`src/rtl/control_pkg.sv`:
```
// Shared state enumeration and constants for the control_fsm sequencer.
package control_pkg;

   localparam int unsigned NUM_STATES = 14;

   typedef enum logic [3:0] {
      S_T0  = 4'd0,
      S_T1  = 4'd1,
      S_T2  = 4'd2,
      S_T3  = 4'd3,
      S_T4  = 4'd4,
      S_T5  = 4'd5,
      S_T6  = 4'd6,
      S_T7  = 4'd7,
      S_T8  = 4'd8,
      S_T9  = 4'd9,
      S_T10 = 4'd10,
      S_T11 = 4'd11,
      S_T12 = 4'd12,
      S_T13 = 4'd13
   } state_e;

endpackage

```
`src/rtl/control_fsm.sv`:
```
// Password / fire / AC control sequencer with one-hot state outputs.
// Optional macro CTRL_STATE_OUT_EN adds the binary state_code output.
module control_fsm
   import control_pkg::*;
(
   input  logic       clk,
   input  logic       reset,
   input  logic       load,
   input  logic       p,
   input  logic       f,
   input  logic       d,
   input  logic       pm,
   input  logic       ptl,
   input  logic       dtl,
   input  logic       pt,
   input  logic       pp,
   input  logic       tl,
   input  logic       rh,
   output logic       t0,
   output logic       t1,
   output logic       t2,
   output logic       t3,
   output logic       t4,
   output logic       t5,
   output logic       t6,
   output logic       t7,
   output logic       t8,
   output logic       t9,
   output logic       t10,
   output logic       t11,
   output logic       t12,
   output logic       t13
`ifdef CTRL_STATE_OUT_EN
   ,
   output logic [3:0] state_code
`endif
);

   state_e state_q;
   state_e state_d;

   always_ff @(posedge clk or negedge reset) begin
      if (!reset) begin
         state_q <= S_T0;
      end else if (load) begin
         state_q <= state_d;
      end
   end

   always_comb begin
      state_d = state_q;
      unique case (state_q)
         S_T0: begin
            if (p)      state_d = S_T1;
            else if (f) state_d = S_T8;
            else if (d) state_d = S_T10;
         end
         S_T1:  state_d = S_T2;
         S_T2: begin
            if (pm)       state_d = S_T5;
            else if (ptl) state_d = S_T3;
         end
         S_T3:  state_d = S_T4;
         S_T4:  state_d = S_T0;
         S_T5:  state_d = S_T6;
         S_T6:  if (dtl) state_d = S_T7;
         S_T7:  state_d = S_T4;
         S_T8:  if (pt) state_d = S_T9;
         S_T9:  state_d = S_T4;
         S_T10: if (pp && tl) state_d = S_T11;
         S_T11: state_d = S_T12;
         S_T12: if (rh) state_d = S_T13;
         S_T13: state_d = S_T4;
         // Encodings 14/15 are unreachable; recover to idle.
         default: state_d = S_T0;
      endcase
   end

   assign t0  = (state_q == S_T0);
   assign t1  = (state_q == S_T1);
   assign t2  = (state_q == S_T2);
   assign t3  = (state_q == S_T3);
   assign t4  = (state_q == S_T4);
   assign t5  = (state_q == S_T5);
   assign t6  = (state_q == S_T6);
   assign t7  = (state_q == S_T7);
   assign t8  = (state_q == S_T8);
   assign t9  = (state_q == S_T9);
   assign t10 = (state_q == S_T10);
   assign t11 = (state_q == S_T11);
   assign t12 = (state_q == S_T12);
   assign t13 = (state_q == S_T13);

`ifdef CTRL_STATE_OUT_EN
   assign state_code = state_q;
`endif

endmodule

```
`config.mk`:
```
export PLATFORM = ihp-sg13g2
export DESIGN_NAME = control_fsm
export DESIGN_NICKNAME = d
export VERILOG_FILES = /design/src/rtl/control_pkg.sv /design/src/rtl/control_fsm.sv
export SDC_FILE = /design/constraint.sdc
export NUM_CORES = 1
export LEC_CHECK = 0
export BUFFER_PORTS_ARGS = -buffer_cell sg13g2_buf_2
export CELL_PAD_IN_SITES_DETAIL_PLACEMENT = 1
export CELL_PAD_IN_SITES_GLOBAL_PLACEMENT = 1
export CORE_AREA = 25 25 88 91
export CTS_BUF_LIST = sg13g2_buf_4 sg13g2_buf_8
export DETAILED_ROUTE_END_ITERATION = 10
export DIE_AREA = 0 0 113 116
export GPL_TIMING_DRIVEN = 0
export PLACE_DENSITY_LB_ADDON = 0.15
export SLEW_MARGIN = 20
export SYNTH_ARGS = -nofsm -noshare
export SYNTH_HDL_FRONTEND = slang
export SYNTH_SLANG_ARGS = --single-unit
```
`constraint.sdc`:
```
create_clock -name clk -period 2.15 [get_ports clk]
set_input_delay 0.43 -clock clk [delete_from_list [all_inputs] [get_ports clk]]
set_output_delay 0.43 -clock clk [all_outputs]
set_load 0.05 [all_outputs]
```
### After elaboration in Yosys (flattened, before gate mapping)

Index checks and enable logic that the tools add are counted.

* $add $sub $neg: 0
* multiply operators: 0
* div/mod/pow operators: 0
* magnitude comparators: 0
* equality and inequality tests: 19
* shift-type cells: 0
* mux-type cells: 10
* bitwise logic cells: 0
* reductions and logical operators: 4

Operator list (count)
* $pmux W4 S10: 1
* $mux W4: 9
* $eq A4 B4 Y1 const B: 6
* $eq A4 B3 Y1 const B: 4
* $eq A4 B2 Y1 const B: 2
* $reduce_and A7 Y1: 1
* $ne A2 B2 Y1 const B: 3
* $eq A4 B1 Y1 const B: 1
* $logic_not A4 Y1: 1
* $ne A4 B4 Y1 const B: 1
* $reduce_or A4 Y1: 1
* $ne A3 B3 Y1 const B: 1
* $ne A2 B1 Y1 const B: 1
* $logic_and A1 B1 Y1: 1

* register bits: 4
* latch bits: 0
* memory bits (writable): 0
* bits in read-only memories: 0
* input bits: 13
* output and inout bits: 14
* word-level logic and storage cells: 34
* memories: 0

### Longest topological paths before layout

Gate-level depths: netlist (run 1).

* depth after elaboration: 4
* mapped depth: 6
* gate-level depth less buffers: 5

### Least setup slack after synthesis (run 1)

OpenSTA, ideal clock, no wires.

* path kind: input port to flip-flop
* start: input tl
* end: register state_q[0]
* library setup time: 0.122 ns
* data arrival time: 1.131 ns
* data required time: 2.028 ns
* setup slack: 0.897 ns
* cell stages on the path: 4
* buffers on the path: 0
* cell sequence: a21oi_2 or3_1 a221oi_1 mux2_1

* longest elaborated chain between the ends: 3

RTL lines
* start: declaration: line control_fsm.sv:17 `input logic tl,`
* $logic_and A1 B1 Y1: line control_fsm.sv:70 `S_T10: if (pp && tl) state_d = S_T11;`
* $ne A2 B1 Y1 (no source line)
* $reduce_and A7 Y1 (no source line)
* end signal: assignment: line control_fsm.sv:46 `state_q <= state_d;`
* end: declaration: line control_fsm.sv:39 `state_e state_q;`

Every way passes these cells.
A chain may end at the register's enable or synchronous reset.

### Final worst setup path (run 1)

* start: register state_q[2]
* end: register state_q[1]

* longest elaborated chain between the ends: 3
* elaborated cells between the ends (all ways): 22
* classes of those cells: eq/ne: 18; mux: 1; reduce/logical: 3

RTL lines
* $eq A4 B2 Y1 (tied with other cells): line control_fsm.sv:52 `unique case (state_q)`
* $reduce_or A4 Y1 (no source line) (tied with other cells)
* $pmux W4 S10 / $reduce_and A7 Y1 (equally long branches)

Parallel ways exist; a longest one is shown, timed or not.

==> out/results.env, run 1 <==
LARGEST_REGISTER='state_q'
GRT_USAGE_PCT=2.73
SYN_TO_FINAL_GROWTH_PCT=37.2
CLOCK-SKEW-FINAL_NS=0.000366
SYNTHDOMINANTCELLAREASHARE_PCT=23.6
RSZ0062_AT_GRT='no'
VIAS_PER_CELL=5.08
PLACEDCELLCOUNT=95
FINAL_MAX_TRAN_VIOLS=0
NUM_VIAS=498
PORT_BUF_INSERTS=26
FIRST_ITER_VIOLATIONS=14
FINALWIRELENGTH_MM=2.46
GP_CONGESTION=0.497
NUMBER_OF_FLIP_FLOPS_UNDER_THE_LARGEST_REGISTER_NAME=4
NUMBER_OF_GLOBAL_ROUTE_VIAS_BEFORE_REPAIR=596
START_KIND='flip-flop'
FP-ROW-COUNT=17
POST_CTS_HOLD_BUFFER_COUNT=0
RELSLEWSLACK_PCT=84.6
CTS_SETUP_BUFFERS=0
R2R.WORST_PATH.CELLS=7
HOLD_PATH_DEPTH=1
CTS.SINKS=4
CLKTRANSATPATHREGS_NS=0.03
DESIGN.FINAL.NETS=113
FMAX_MHz=641
PLACE_HPWL_MM=2.12
SYNTHESIS.AREA_UM2=829
FLOORPLAN.DIE.WIDTH_UM=113
POST_CTS_RESIZED=0
LIBRARY_CELL_OCCUPYING_THE_MOST_AREA_IN_THE_POST_SYNTHESIS_NETLIST='sg13g2_dfrbpq_1'
MAX-CLOCK-PATH-BUFFERS=2
FLOORPLAN.INITIALDENSITY_PCT=20.7
SHARE_COMB_OF_TOTAL_POWER_PCT=68.5
NETSWITCHINGFRACTION_PCT=44.5
FINAL-SETUP-VIOL-COUNT=0
YOSYS_MOST_USED_DFF='sg13g2_dfrbpq_1'
REPORTED_MAX_CAP_VIOLATION_COUNT=0
GLOBAL_ROUTE_WIRE_LENGTH_BEFORE_REPAIR_MM=3.96
SYN-NUM-NETS=78
ANT_NETS=0
CTS_HTREE_LEVELS=1
REG.LARGEST.LIST='state_q: 4 flops'
SYN-INSTANCE-COUNT=65
SYNTH_SEQ_AREA_SHARE_PCT=23.6
CRITICALPATHCATEGORY='flip-flop to flip-flop'
FLOORPLAN.DIE_AREA_UM2=13100
SHARE_SEQ_OF_TOTAL_POWER_PCT=22.2
TIGHTEST_SLEW_NS=0.386
TIMING.REG2REG.SETUP_SLACK_NS=0.59
YOSYS-TOP-CELLS-COUNT='19 x sg13g2_nor2_1, 6 x sg13g2_nand2b_1, 5 x sg13g2_o21ai_1'
YOSYS.CELL_TYPES.COUNT=22
FANOUT_VIOLATIONS=0
INTPOWER_uW=411
WELL_TAP_COUNT=0
PERIOD_NEEDED_NS=1.56
CRITICAL_PATH_SINK_TYPE='flip-flop'
DRC=0
FINAL-INSTANCE-COUNT-EXCL-FILL=98
DRIVE_ABOVE_1_SHARE_PCT=37.8
MIN_PERIOD_OVER_PERIOD_PCT=72.5
TRITONCTS='done'
YOSYSMOSTFREQUENTCELL='sg13g2_nor2_1'
CLK_LATENCY_NS=0.15
CRIT_REQUIRED_NS=2.18
WORSTHOLDPATHTYPE='flip-flop to flip-flop'
YOSYS_WARN_COUNT=1
DIE_H_UM=116
POWER.STATIC_LEAKAGE_nW=175
NETSWITCHINGPOWER_uW=330
SYN_AVG_CELL_AREA_UM2=12.8
CRIT_ARRIVAL_NS=1.59
STATUS='completed'
CTS_INSERTED_BUFFERS=3
PLACEABLECOREAREA_UM2=4010
TNS_NS=0
IO_PINS=27
GRT_MAX_DEGREE=9
GR-TOTAL-OVERFLOW=0
REPORT.FINAL.HOLD_VIOL_COUNT=0
ANTENNA_FOUND_INITIAL=0
DRT_PASS1_ITERATIONS=2
POWER_FRAC_CLOCK_PCT=9.3
WORST_IR_DROP_VDD_mV=4.29
WORST-PATH-MAX-FANOUT=8
POWER-PER-CELL-AREA_nW_PER_UM2=651
YS_FF_LATCH=4
CTS-ROOT-BUF='sg13g2_buf_4'
WL_CELL_UM=25.1
SYNTH.AREA.TOP_CELLS='sg13g2_dfrbpq_1 24%, sg13g2_nor2_1 17%, sg13g2_mux2_1 8.8%'
ANTENNA-DIODE-COUNT=0
==> stage by stage <==
step | hold WS [ns] | util (%) | worst slack (ns) | instance area (µm²) | power [mW]
finish | 0.318 | 28.4 | 0.590 | 1140 | 0.741
global route | 0.344 | 28.4 | 0.486 | 1140 | 0.801
CTS | 0.321 | 28.4 | 0.575 | 1140 | 0.748
detailed placement | 0.314 | 27.3 | 0.582 | 1090 | 0.678
global placement | 0.420 | 26.6 | 0.739 | 1070 | 0.667
floorplan | 0.365 | - | 0.897 | 829 | 0.547
==> worst max-delay path: stages, from the launching register on <==
cell             delay (ns)
sg13g2_dfrbpq_1        0.22
sg13g2_buf_16          0.09
sg13g2_buf_1           0.15
sg13g2_nand2b_2        0.19
sg13g2_a21oi_2         0.05
sg13g2_or3_1           0.15
sg13g2_a221oi_1        0.36
sg13g2_mux2_1          0.24
==> layout by cell type (no fill, tap or decap) <==
master	netlist	final
sg13g2_nor2_1	19	19
sg13g2_nand2_1	4	4
sg13g2_or2_1	2	2
sg13g2_nor4_1	1	1
sg13g2_a21oi_1	3	3
sg13g2_a21oi_2	1	1
sg13g2_dfrbpq_1	4	4
sg13g2_buf_2	1	27
sg13g2_buf_1	0	4
sg13g2_nor2b_1	2	2
sg13g2_inv_1	3	3
sg13g2_nor3_2	1	1
sg13g2_or3_1	1	1
sg13g2_nor3_1	2	2
sg13g2_a221oi_1	1	1
sg13g2_mux2_1	4	4
sg13g2_o21ai_1	5	5
sg13g2_buf_4	1	4
sg13g2_buf_16	1	1
sg13g2_mux2_2	1	1
sg13g2_nand2b_2	1	1
sg13g2_nand2b_1	6	6
sg13g2_buf_8	1	1
==> layout make-up <==
cell class / count / area (µm²)
fillers: 324 / 2870
repair buffers: 30 / 265
multi-input cells: 54 / 524
plain buffers: 4 / 92.5
inverters: 3 / 16.3
clock buffers: 3 / 43.5
flip-flops and latches: 4 / 196
==> power by group through the flow <==
stage	Clock, mW	Combinational, mW	Sequential, mW
finish	0.0690	0.507	0.164
detailed placement	0	0.512	0.166
floorplan	0	0.379	0.168
global route	0.0745	0.559	0.167
global placement	0	0.493	0.175
CTS	0.0698	0.514	0.165
==> kinds of logic after synthesis <==
family	Yosys count	synth area share (%)
multiplexers	5	11.2
AO/OA/AOI/OAI	10	12.3
AND/OR/NAND/NOR	39	39.8
flip-flops	4	23.6
buffers and inverters	7	13.1
==> path summary, 6_finish.rpt <==
kind | endpoint | startpoint
max | state_q[1] | state_q[2]
min | state_q[0] | state_q[0]
max reg2reg | state_q[1] | state_q[2]
min reg2reg | state_q[0] | state_q[0]
max in group asynchronous | state_q[3] | reset
min in group asynchronous | state_q[1] | reset
==> routing by layer <==
metal	wire [µm]	global-route usage, %	vias up
Metal1	-	-	284
Metal2	1390	6.72	214
Metal3	1070	4.42	0
Metal4	0	0	0
Metal5	0	0	-
(Power assumes the default switching activity.)
==> run 2, diff against run 1 <==
clock period = 1.65 ns   (was 2.15 ns; I/O delays follow)
==> run 2 against run 1 <==
  * Non-clock buffer count is 1 higher
  * Via count up 0.80%
  * Count of clock-buffer cells in the layout did not move
  * Clock skew unchanged
  * Critical path type unchanged
  * Critical endpoint unchanged
  * Worst setup slack worse by 0.35 ns
  * Die area unchanged
  * Highest routed layer unchanged
  * Largest cell class unchanged
  * Sequential share of layout area down 0.14 points
  * Cell count rose by 1.0%
  * Clock power grew 30%
  * Combinational power up 31%
==> out/results.env, run 2 (same netlist as run 1, synthesis figures left out) <==
FINALWIRELENGTH_MM=2.46  # +0.24%
PORT_BUF_INSERTS=26  # unchanged
WELL_TAP_COUNT=0  # unchanged
FANOUT_VIOLATIONS=0  # unchanged
LARGEST_REGISTER='state_q'
PLACE_HPWL_MM=2.12  # unchanged
DIE_H_UM=116  # unchanged
FINAL_MAX_TRAN_VIOLS=0  # unchanged
HOLD_PATH_DEPTH=1  # unchanged
RELSLEWSLACK_PCT=92.8  # +8.2 points
CRITICAL_PATH_SINK_TYPE='flip-flop'
PERIOD_NEEDED_NS=1.41  # -0.151 ns
FLOORPLAN.DIE.WIDTH_UM=113  # unchanged
CRITICALPATHCATEGORY='flip-flop to flip-flop'
CRIT_REQUIRED_NS=1.68  # -0.50 ns
DRC=0  # unchanged
CTS.SINKS=4  # unchanged
FINAL-SETUP-VIOL-COUNT=0  # unchanged
ANT_NETS=0  # unchanged
WL_CELL_UM=24.9  # -0.77%
NUMBER_OF_GLOBAL_ROUTE_VIAS_BEFORE_REPAIR=596  # unchanged
CTS_HTREE_LEVELS=1  # unchanged
ANTENNA_FOUND_INITIAL=0  # unchanged
REG.LARGEST.LIST='state_q: 4 flops'
CRIT_ARRIVAL_NS=1.44  # -0.15 ns
GRT_MAX_DEGREE=9  # unchanged
PLACEDCELLCOUNT=95  # unchanged
CTS-ROOT-BUF='sg13g2_buf_4'
FP-ROW-COUNT=17  # unchanged
GR-TOTAL-OVERFLOW=0  # unchanged
NUMBER_OF_FLIP_FLOPS_UNDER_THE_LARGEST_REGISTER_NAME=4  # unchanged
REPORTED_MAX_CAP_VIOLATION_COUNT=0  # unchanged
ANTENNA-DIODE-COUNT=0  # unchanged
GLOBAL_ROUTE_WIRE_LENGTH_BEFORE_REPAIR_MM=3.96  # unchanged
IO_PINS=27  # unchanged
NUM_VIAS=502  # +0.80%
GP_CONGESTION=0.497  # unchanged
POWER.STATIC_LEAKAGE_nW=175  # -0.35%
TRITONCTS='done'
GRT_USAGE_PCT=2.73  # unchanged
START_KIND='flip-flop'
POWER-PER-CELL-AREA_nW_PER_UM2=845  # +30%
CRITICAL_PATH.CELL_CHAIN='buf_16, buf_1, nand2b_2, a21oi_2, or3_1, a221oi_1, buf_2, mux2_1'
PLACEABLECOREAREA_UM2=4010  # unchanged
ROUTEDLENGTHMETAL2_MM=1.40  # +0.79%
WORST_PATH_LARGEST_CELL_DELAY_NS=0.22  # -0.14 ns
DESIGN.FINAL.NETS=114  # +0.88%
TNS_NS=0  # unchanged
NUMBER_OF_FILLERS_IN_THE_FINAL_LAYOUT=324  # unchanged
MAX-CLOCK-PATH-BUFFERS=2  # unchanged
DRT_PASS1_ITERATIONS=2  # unchanged
CTS_INSERTED_BUFFERS=3  # unchanged
TIGHTEST_SLEW_NS=0.182  # -0.204 ns
MOSTFREQUENTLAYOUTCELL='sg13g2_buf_2'
R2R.WORST_PATH.CELLS=8  # +1
FLOORPLAN.INITIALDENSITY_PCT=20.7  # unchanged
CRIT_PATH_TOP_DELAY_CELL='sg13g2_dfrbpq_1'
WORSTHOLDPATHTYPE='flip-flop to flip-flop'
FMAX_MHz=710  # +11%
WORST_IR_DROP_VDD_mV=5.58  # +30%
ROUTED-WL-METAL4_UM=0  # unchanged
FIRST_ITER_VIOLATIONS=29  # +15
CLOCK-SKEW-FINAL_NS=0.000366  # unchanged
CLKTRANSATPATHREGS_NS=0.03  # about the same
FLOORPLAN.DIE_AREA_UM2=13100  # unchanged
CLK_LATENCY_NS=0.15  # about the same
POST-ROUTE-CELL-AREA_UM2=1150  # +0.80%
RSZ0062_AT_GRT='no'
MIN_PERIOD_OVER_PERIOD_PCT=85.4  # +13 points
DRIVE_ABOVE_1_SHARE_PCT=38.4  # +0.63 points
LENGTH_OF_ROUTED_METAL3_WIRING_MM=1.06  # -0.38%
WORST-PATH-MAX-FANOUT=8  # unchanged
VIAS_PER_CELL=5.07  # -0.22%
LAYOUT_COMMON_CELLS='28 x sg13g2_buf_2, 19 x sg13g2_nor2_1, 6 x sg13g2_nand2b_1, 5 x sg13g2_o21ai_1'
SYN_TO_FINAL_GROWTH_PCT=38.3
REPORT.FINAL.HOLD_VIOL_COUNT=0  # unchanged
FINAL-INSTANCE-COUNT-EXCL-FILL=99  # +1.0%
DPL-INSTANCE-AREA_UM2=1090  # unchanged
STATUS='completed'
[run 2: routing by layer]
layer | vias up | GRT usage [%] | part of all wire, %
Metal5 | - | 0 | 0
Metal2 | 216 | 6.72 | 57
Metal4 | 0 | 0 | 0
Metal3 | 0 | 4.42 | 43
Metal1 | 286 | - | -
[run 2: path summary, 6_finish.rpt]
check	from	to	slack, ns
worst max-delay path	state_q[2]	state_q[1]	0.24
worst min-delay path	state_q[0]	state_q[0]	0.32
worst max register to register	state_q[2]	state_q[1]	0.24
worst min register to register	state_q[0]	state_q[0]	0.32
max in group asynchronous	reset	state_q[3]	1.25
min in group asynchronous	reset	state_q[1]	0.38
[run 2: where the power goes]
group	total, mW	internal [mW]	switching (mW)
clock	0.0898	0.0659	0.0238
sequential	0.214	0.195	0.0187
combinational	0.665	0.277	0.387
total	0.968	0.538	0.430
[run 2: repair_timing]
item	in CTS	in global routing
resized for setup	0	0
setup buffers	0	1
hold buffers	0	0
endpoints found under the setup margin	0	4
endpoints found under the hold margin	0	0
[run 2: layout make-up]
class,count,area (µm²),area share (%)
Sequential cell,4,196,17.1
Timing Repair Buffer,31,274,23.9
Multi-Input combinational cell,54,524,45.7
Buffer,4,92.5,8.07
Inverter,3,16.3,1.42
Clock buffer,3,43.5,3.80
[run 2: per-stage QoR]
stage | util [%] | setup slack (ns) | total power, mW | hold WS (ns)
floorplan | - | 0.426 | 0.713 | 0.365
global placement | 26.6 | 0.288 | 0.870 | 0.420
detailed placement | 27.3 | 0.0824 | 0.884 | 0.314
CTS | 28.4 | 0.0752 | 0.975 | 0.321
global route | 28.6 | 0.142 | 1.05 | 0.344
finish | 28.6 | 0.241 | 0.968 | 0.318
[run 2: worst max-delay path, delay by kind of cell, from the launching register on]
kind	cells	cell delay (ns)
buf+inv	3	0.38
simple gates	2	0.34
flops	1	0.22
compound gates	2	0.19
mux	1	0.17
==> run 3, diff against run 2 <==
SETUP_SLACK_MARGIN = 0.4   (was unset)
SKIP_CTS_REPAIR_TIMING = 1   (was unset)
==> run 3 against run 2 <==
  * Clock skew is essentially flat
  * Cell area grew 26%
  * Count of clock-buffer cells in the layout is the same
  * Critical path depth shrank 3
  * Total power grew 23%
  * Hold slack is essentially flat
  * Sequential share of layout area shrank 3.3 points
  * Critical path type is now flip-flop to output pin
  * Critical endpoint is now t10
==> out/results.env, run 3 (same netlist as run 1, synthesis figures left out) <==
CRIT_PATH_TOP_DELAY_CELL='sg13g2_dfrbpq_2'
WORST_PATH_LARGEST_CELL_DELAY_NS=0.20  # -0.02 ns
DRC=0  # unchanged
GRT_USAGE_PCT=2.73  # unchanged
CTS-ROOT-BUF='sg13g2_buf_4'
FLOORPLAN.INITIALDENSITY_PCT=20.7  # unchanged
CLOCK-SKEW-FINAL_NS=0.0000535  # -0.000312 ns
NUMBER_OF_FILLERS_IN_THE_FINAL_LAYOUT=313  # -3.4%
DIE_H_UM=116  # unchanged
FMAX_MHz=817  # +15%
GR-TOTAL-OVERFLOW=0  # unchanged
CRIT_ARRIVAL_NS=0.89  # -0.55 ns
FINALWIRELENGTH_MM=2.60  # +5.5%
CLK_LATENCY_NS=0.15  # about the same
CLKTRANSATPATHREGS_NS=0.03  # about the same
SHARE_COMB_OF_TOTAL_POWER_PCT=74.2  # +5.6 points
FINAL_MAX_TRAN_VIOLS=0  # unchanged
ANT_NETS=0  # unchanged
WORSTHOLDPATHTYPE='flip-flop to flip-flop'
RSZ0062_AT_GRT='yes'
WORST_IR_DROP_VDD_mV=7.42  # +33%
TRITONCTS='done'
NETSWITCHINGPOWER_uW=483  # +12%
WL_CELL_UM=25.0  # +0.41%
PLACEABLECOREAREA_UM2=4010  # unchanged
POWER-PER-CELL-AREA_nW_PER_UM2=825  # -2.3%
ANTENNA_FOUND_INITIAL=0  # unchanged
FINISH.UTILIZATION_PCT=36.1  # +7.5 points
RELSLEWSLACK_PCT=93.0  # +0.25 points
STATUS='completed'
TNS_NS=0  # unchanged
POWER_FRAC_CLOCK_PCT=7.6  # -1.7 points
CTS_INSERTED_BUFFERS=3  # unchanged
REPORTED_MAX_CAP_VIOLATION_COUNT=0  # unchanged
POWER.STATIC_LEAKAGE_nW=164  # -6.4%
FINAL-SETUP-VIOL-COUNT=0  # unchanged
FLOORPLAN.DIE.WIDTH_UM=113  # unchanged
PLACE_HPWL_MM=2.12  # unchanged
TIGHTEST_SLEW_NS=0.175  # -0.00635 ns
MIN_PERIOD_OVER_PERIOD_PCT=74.1  # -11 points
NUM_VIAS=537  # +7.0%
CRIT_FAMILY='simple AND/OR/NAND/NOR gates'
INTPOWER_uW=712  # +32%
CTS.SINKS=4  # unchanged
CRIT_REQUIRED_NS=1.32  # -0.36 ns
GRT_MAX_DEGREE=9  # unchanged
GLOBAL_ROUTE_WIRE_LENGTH_BEFORE_REPAIR_MM=3.96  # unchanged
LAYOUT_COMMON_CELLS='17 x sg13g2_buf_2, 11 x sg13g2_buf_8, 11 x sg13g2_nor2_1, 8 x sg13g2_nor2_2, 8 x sg13g2_buf_4'
CRIT_CELLS=5  # -3
FIRST_ITER_VIOLATIONS=21  # -28%
MAX-CLOCK-PATH-BUFFERS=2  # unchanged
FINAL.HOLD.WORST_SLACK_NS=0.318  # +0.000291 ns
FLOORPLAN.DIE_AREA_UM2=13100  # unchanged
PERIOD_NEEDED_NS=1.22  # -0.185 ns
NUMBER_OF_FLIP_FLOPS_UNDER_THE_LARGEST_REGISTER_NAME=4  # unchanged
CTS_HTREE_LEVELS=1  # unchanged
CRITICAL_PATH.CELL_CHAIN='buf_16, buf_16, nand2b_2, nor2_2, buf_8'
DESIGN.FINAL.NETS=119  # +4.4%
REPORT.FINAL.HOLD_VIOL_COUNT=0  # unchanged
R2R.WORST_PATH.CELLS=8  # unchanged
PORT_BUF_INSERTS=26  # unchanged
GP_CONGESTION=0.497  # unchanged
IO_PINS=27  # unchanged
CP.BUFFERS_INVERTERS=3  # unchanged
HOLD_PATH_DEPTH=1  # unchanged
SYN_TO_FINAL_GROWTH_PCT=74.6
DRT_PASS1_ITERATIONS=4  # +2
ANTENNA-DIODE-COUNT=0  # unchanged
POST-ROUTE-CELL-AREA_UM2=1450  # +26%
WORST-PATH-MAX-FANOUT=7  # -1
NETSWITCHINGFRACTION_PCT=40.4  # -4.0 points
WELL_TAP_COUNT=0  # unchanged
NUMBER_OF_GLOBAL_ROUTE_VIAS_BEFORE_REPAIR=596  # unchanged
DRIVE_ABOVE_1_SHARE_PCT=54.8  # +16 points
CRITICALPATHCATEGORY='flip-flop to output pin'
MOSTFREQUENTLAYOUTCELL='sg13g2_buf_2'
FANOUT_VIOLATIONS=0  # unchanged
VIAS_PER_CELL=5.16  # +1.8%
START_KIND='flip-flop'
DPL-INSTANCE-AREA_UM2=1090  # unchanged
LARGEST_REGISTER='state_q'
CRITICAL_PATH_SINK_TYPE='output pin'
CRIT_PATH_FREQUENT_CELL='sg13g2_buf_16'
REG.LARGEST.LIST='state_q: 4 flops'
FP-ROW-COUNT=17  # unchanged
SHARE_SEQ_OF_TOTAL_POWER_PCT=18.2  # -3.9 points
## run 3: path summary, 6_finish.rpt
check / from / to / slack (ns)
worst max-delay path: state_q[2] / t10 / 0.43
worst min-delay path: state_q[0] / state_q[0] / 0.32
worst max register to register: state_q[2] / state_q[1] / 0.43
worst min register to register: state_q[0] / state_q[0] / 0.32
max in group asynchronous: reset / state_q[1] / 1.25
min in group asynchronous: reset / state_q[3] / 0.38
## run 3: worst register-to-register path, stage delays in order, from the launching register on
cell and delay [ns]:
sg13g2_dfrbpq_2 0.20, sg13g2_buf_16 0.08, sg13g2_buf_16 0.06, sg13g2_nand2b_2 0.14, sg13g2_a21oi_2 0.05, sg13g2_or3_1 0.13, sg13g2_a221oi_1 0.14, sg13g2_buf_2 0.14
sg13g2_mux2_1 0.17
## run 3: stage by stage
step                worst slack, ns  cells  power, mW
global route                  0.371    104       1.28
CTS                          0.0752     98      0.975
floorplan                     0.426     65      0.713
detailed placement           0.0824     95      0.884
global placement              0.288     91      0.870
finish                        0.427    104       1.20
## run 3: layer usage
metal	up-vias	wire [µm]	track usage, %
Metal1	293	-	-
Metal2	241	1490	6.72
Metal3	3	1080	4.42
Metal5	-	0	0
Metal4	0	26	0
## run 3: final cells by class
class	instances	area (µm²)	share of cell area, %
inverter	3	16.3	1.13
sequential	4	200	13.8
multi-input combinational	54	575	39.7
clock buffer	3	43.5	3.01
buffer	4	92.5	6.39
timing repair buffer	36	521	36.0
## run 3: power by group through the flow
stage          Sequential, mW  Clock (mW)  Combinational, mW
2_1_floorplan           0.219           0              0.493
6_report                0.218      0.0903              0.887
4_1_cts                 0.215      0.0909              0.669
3_3_place_gp            0.228           0              0.642
3_5_place_dp            0.216           0              0.668
5_1_grt                 0.222      0.0971              0.958
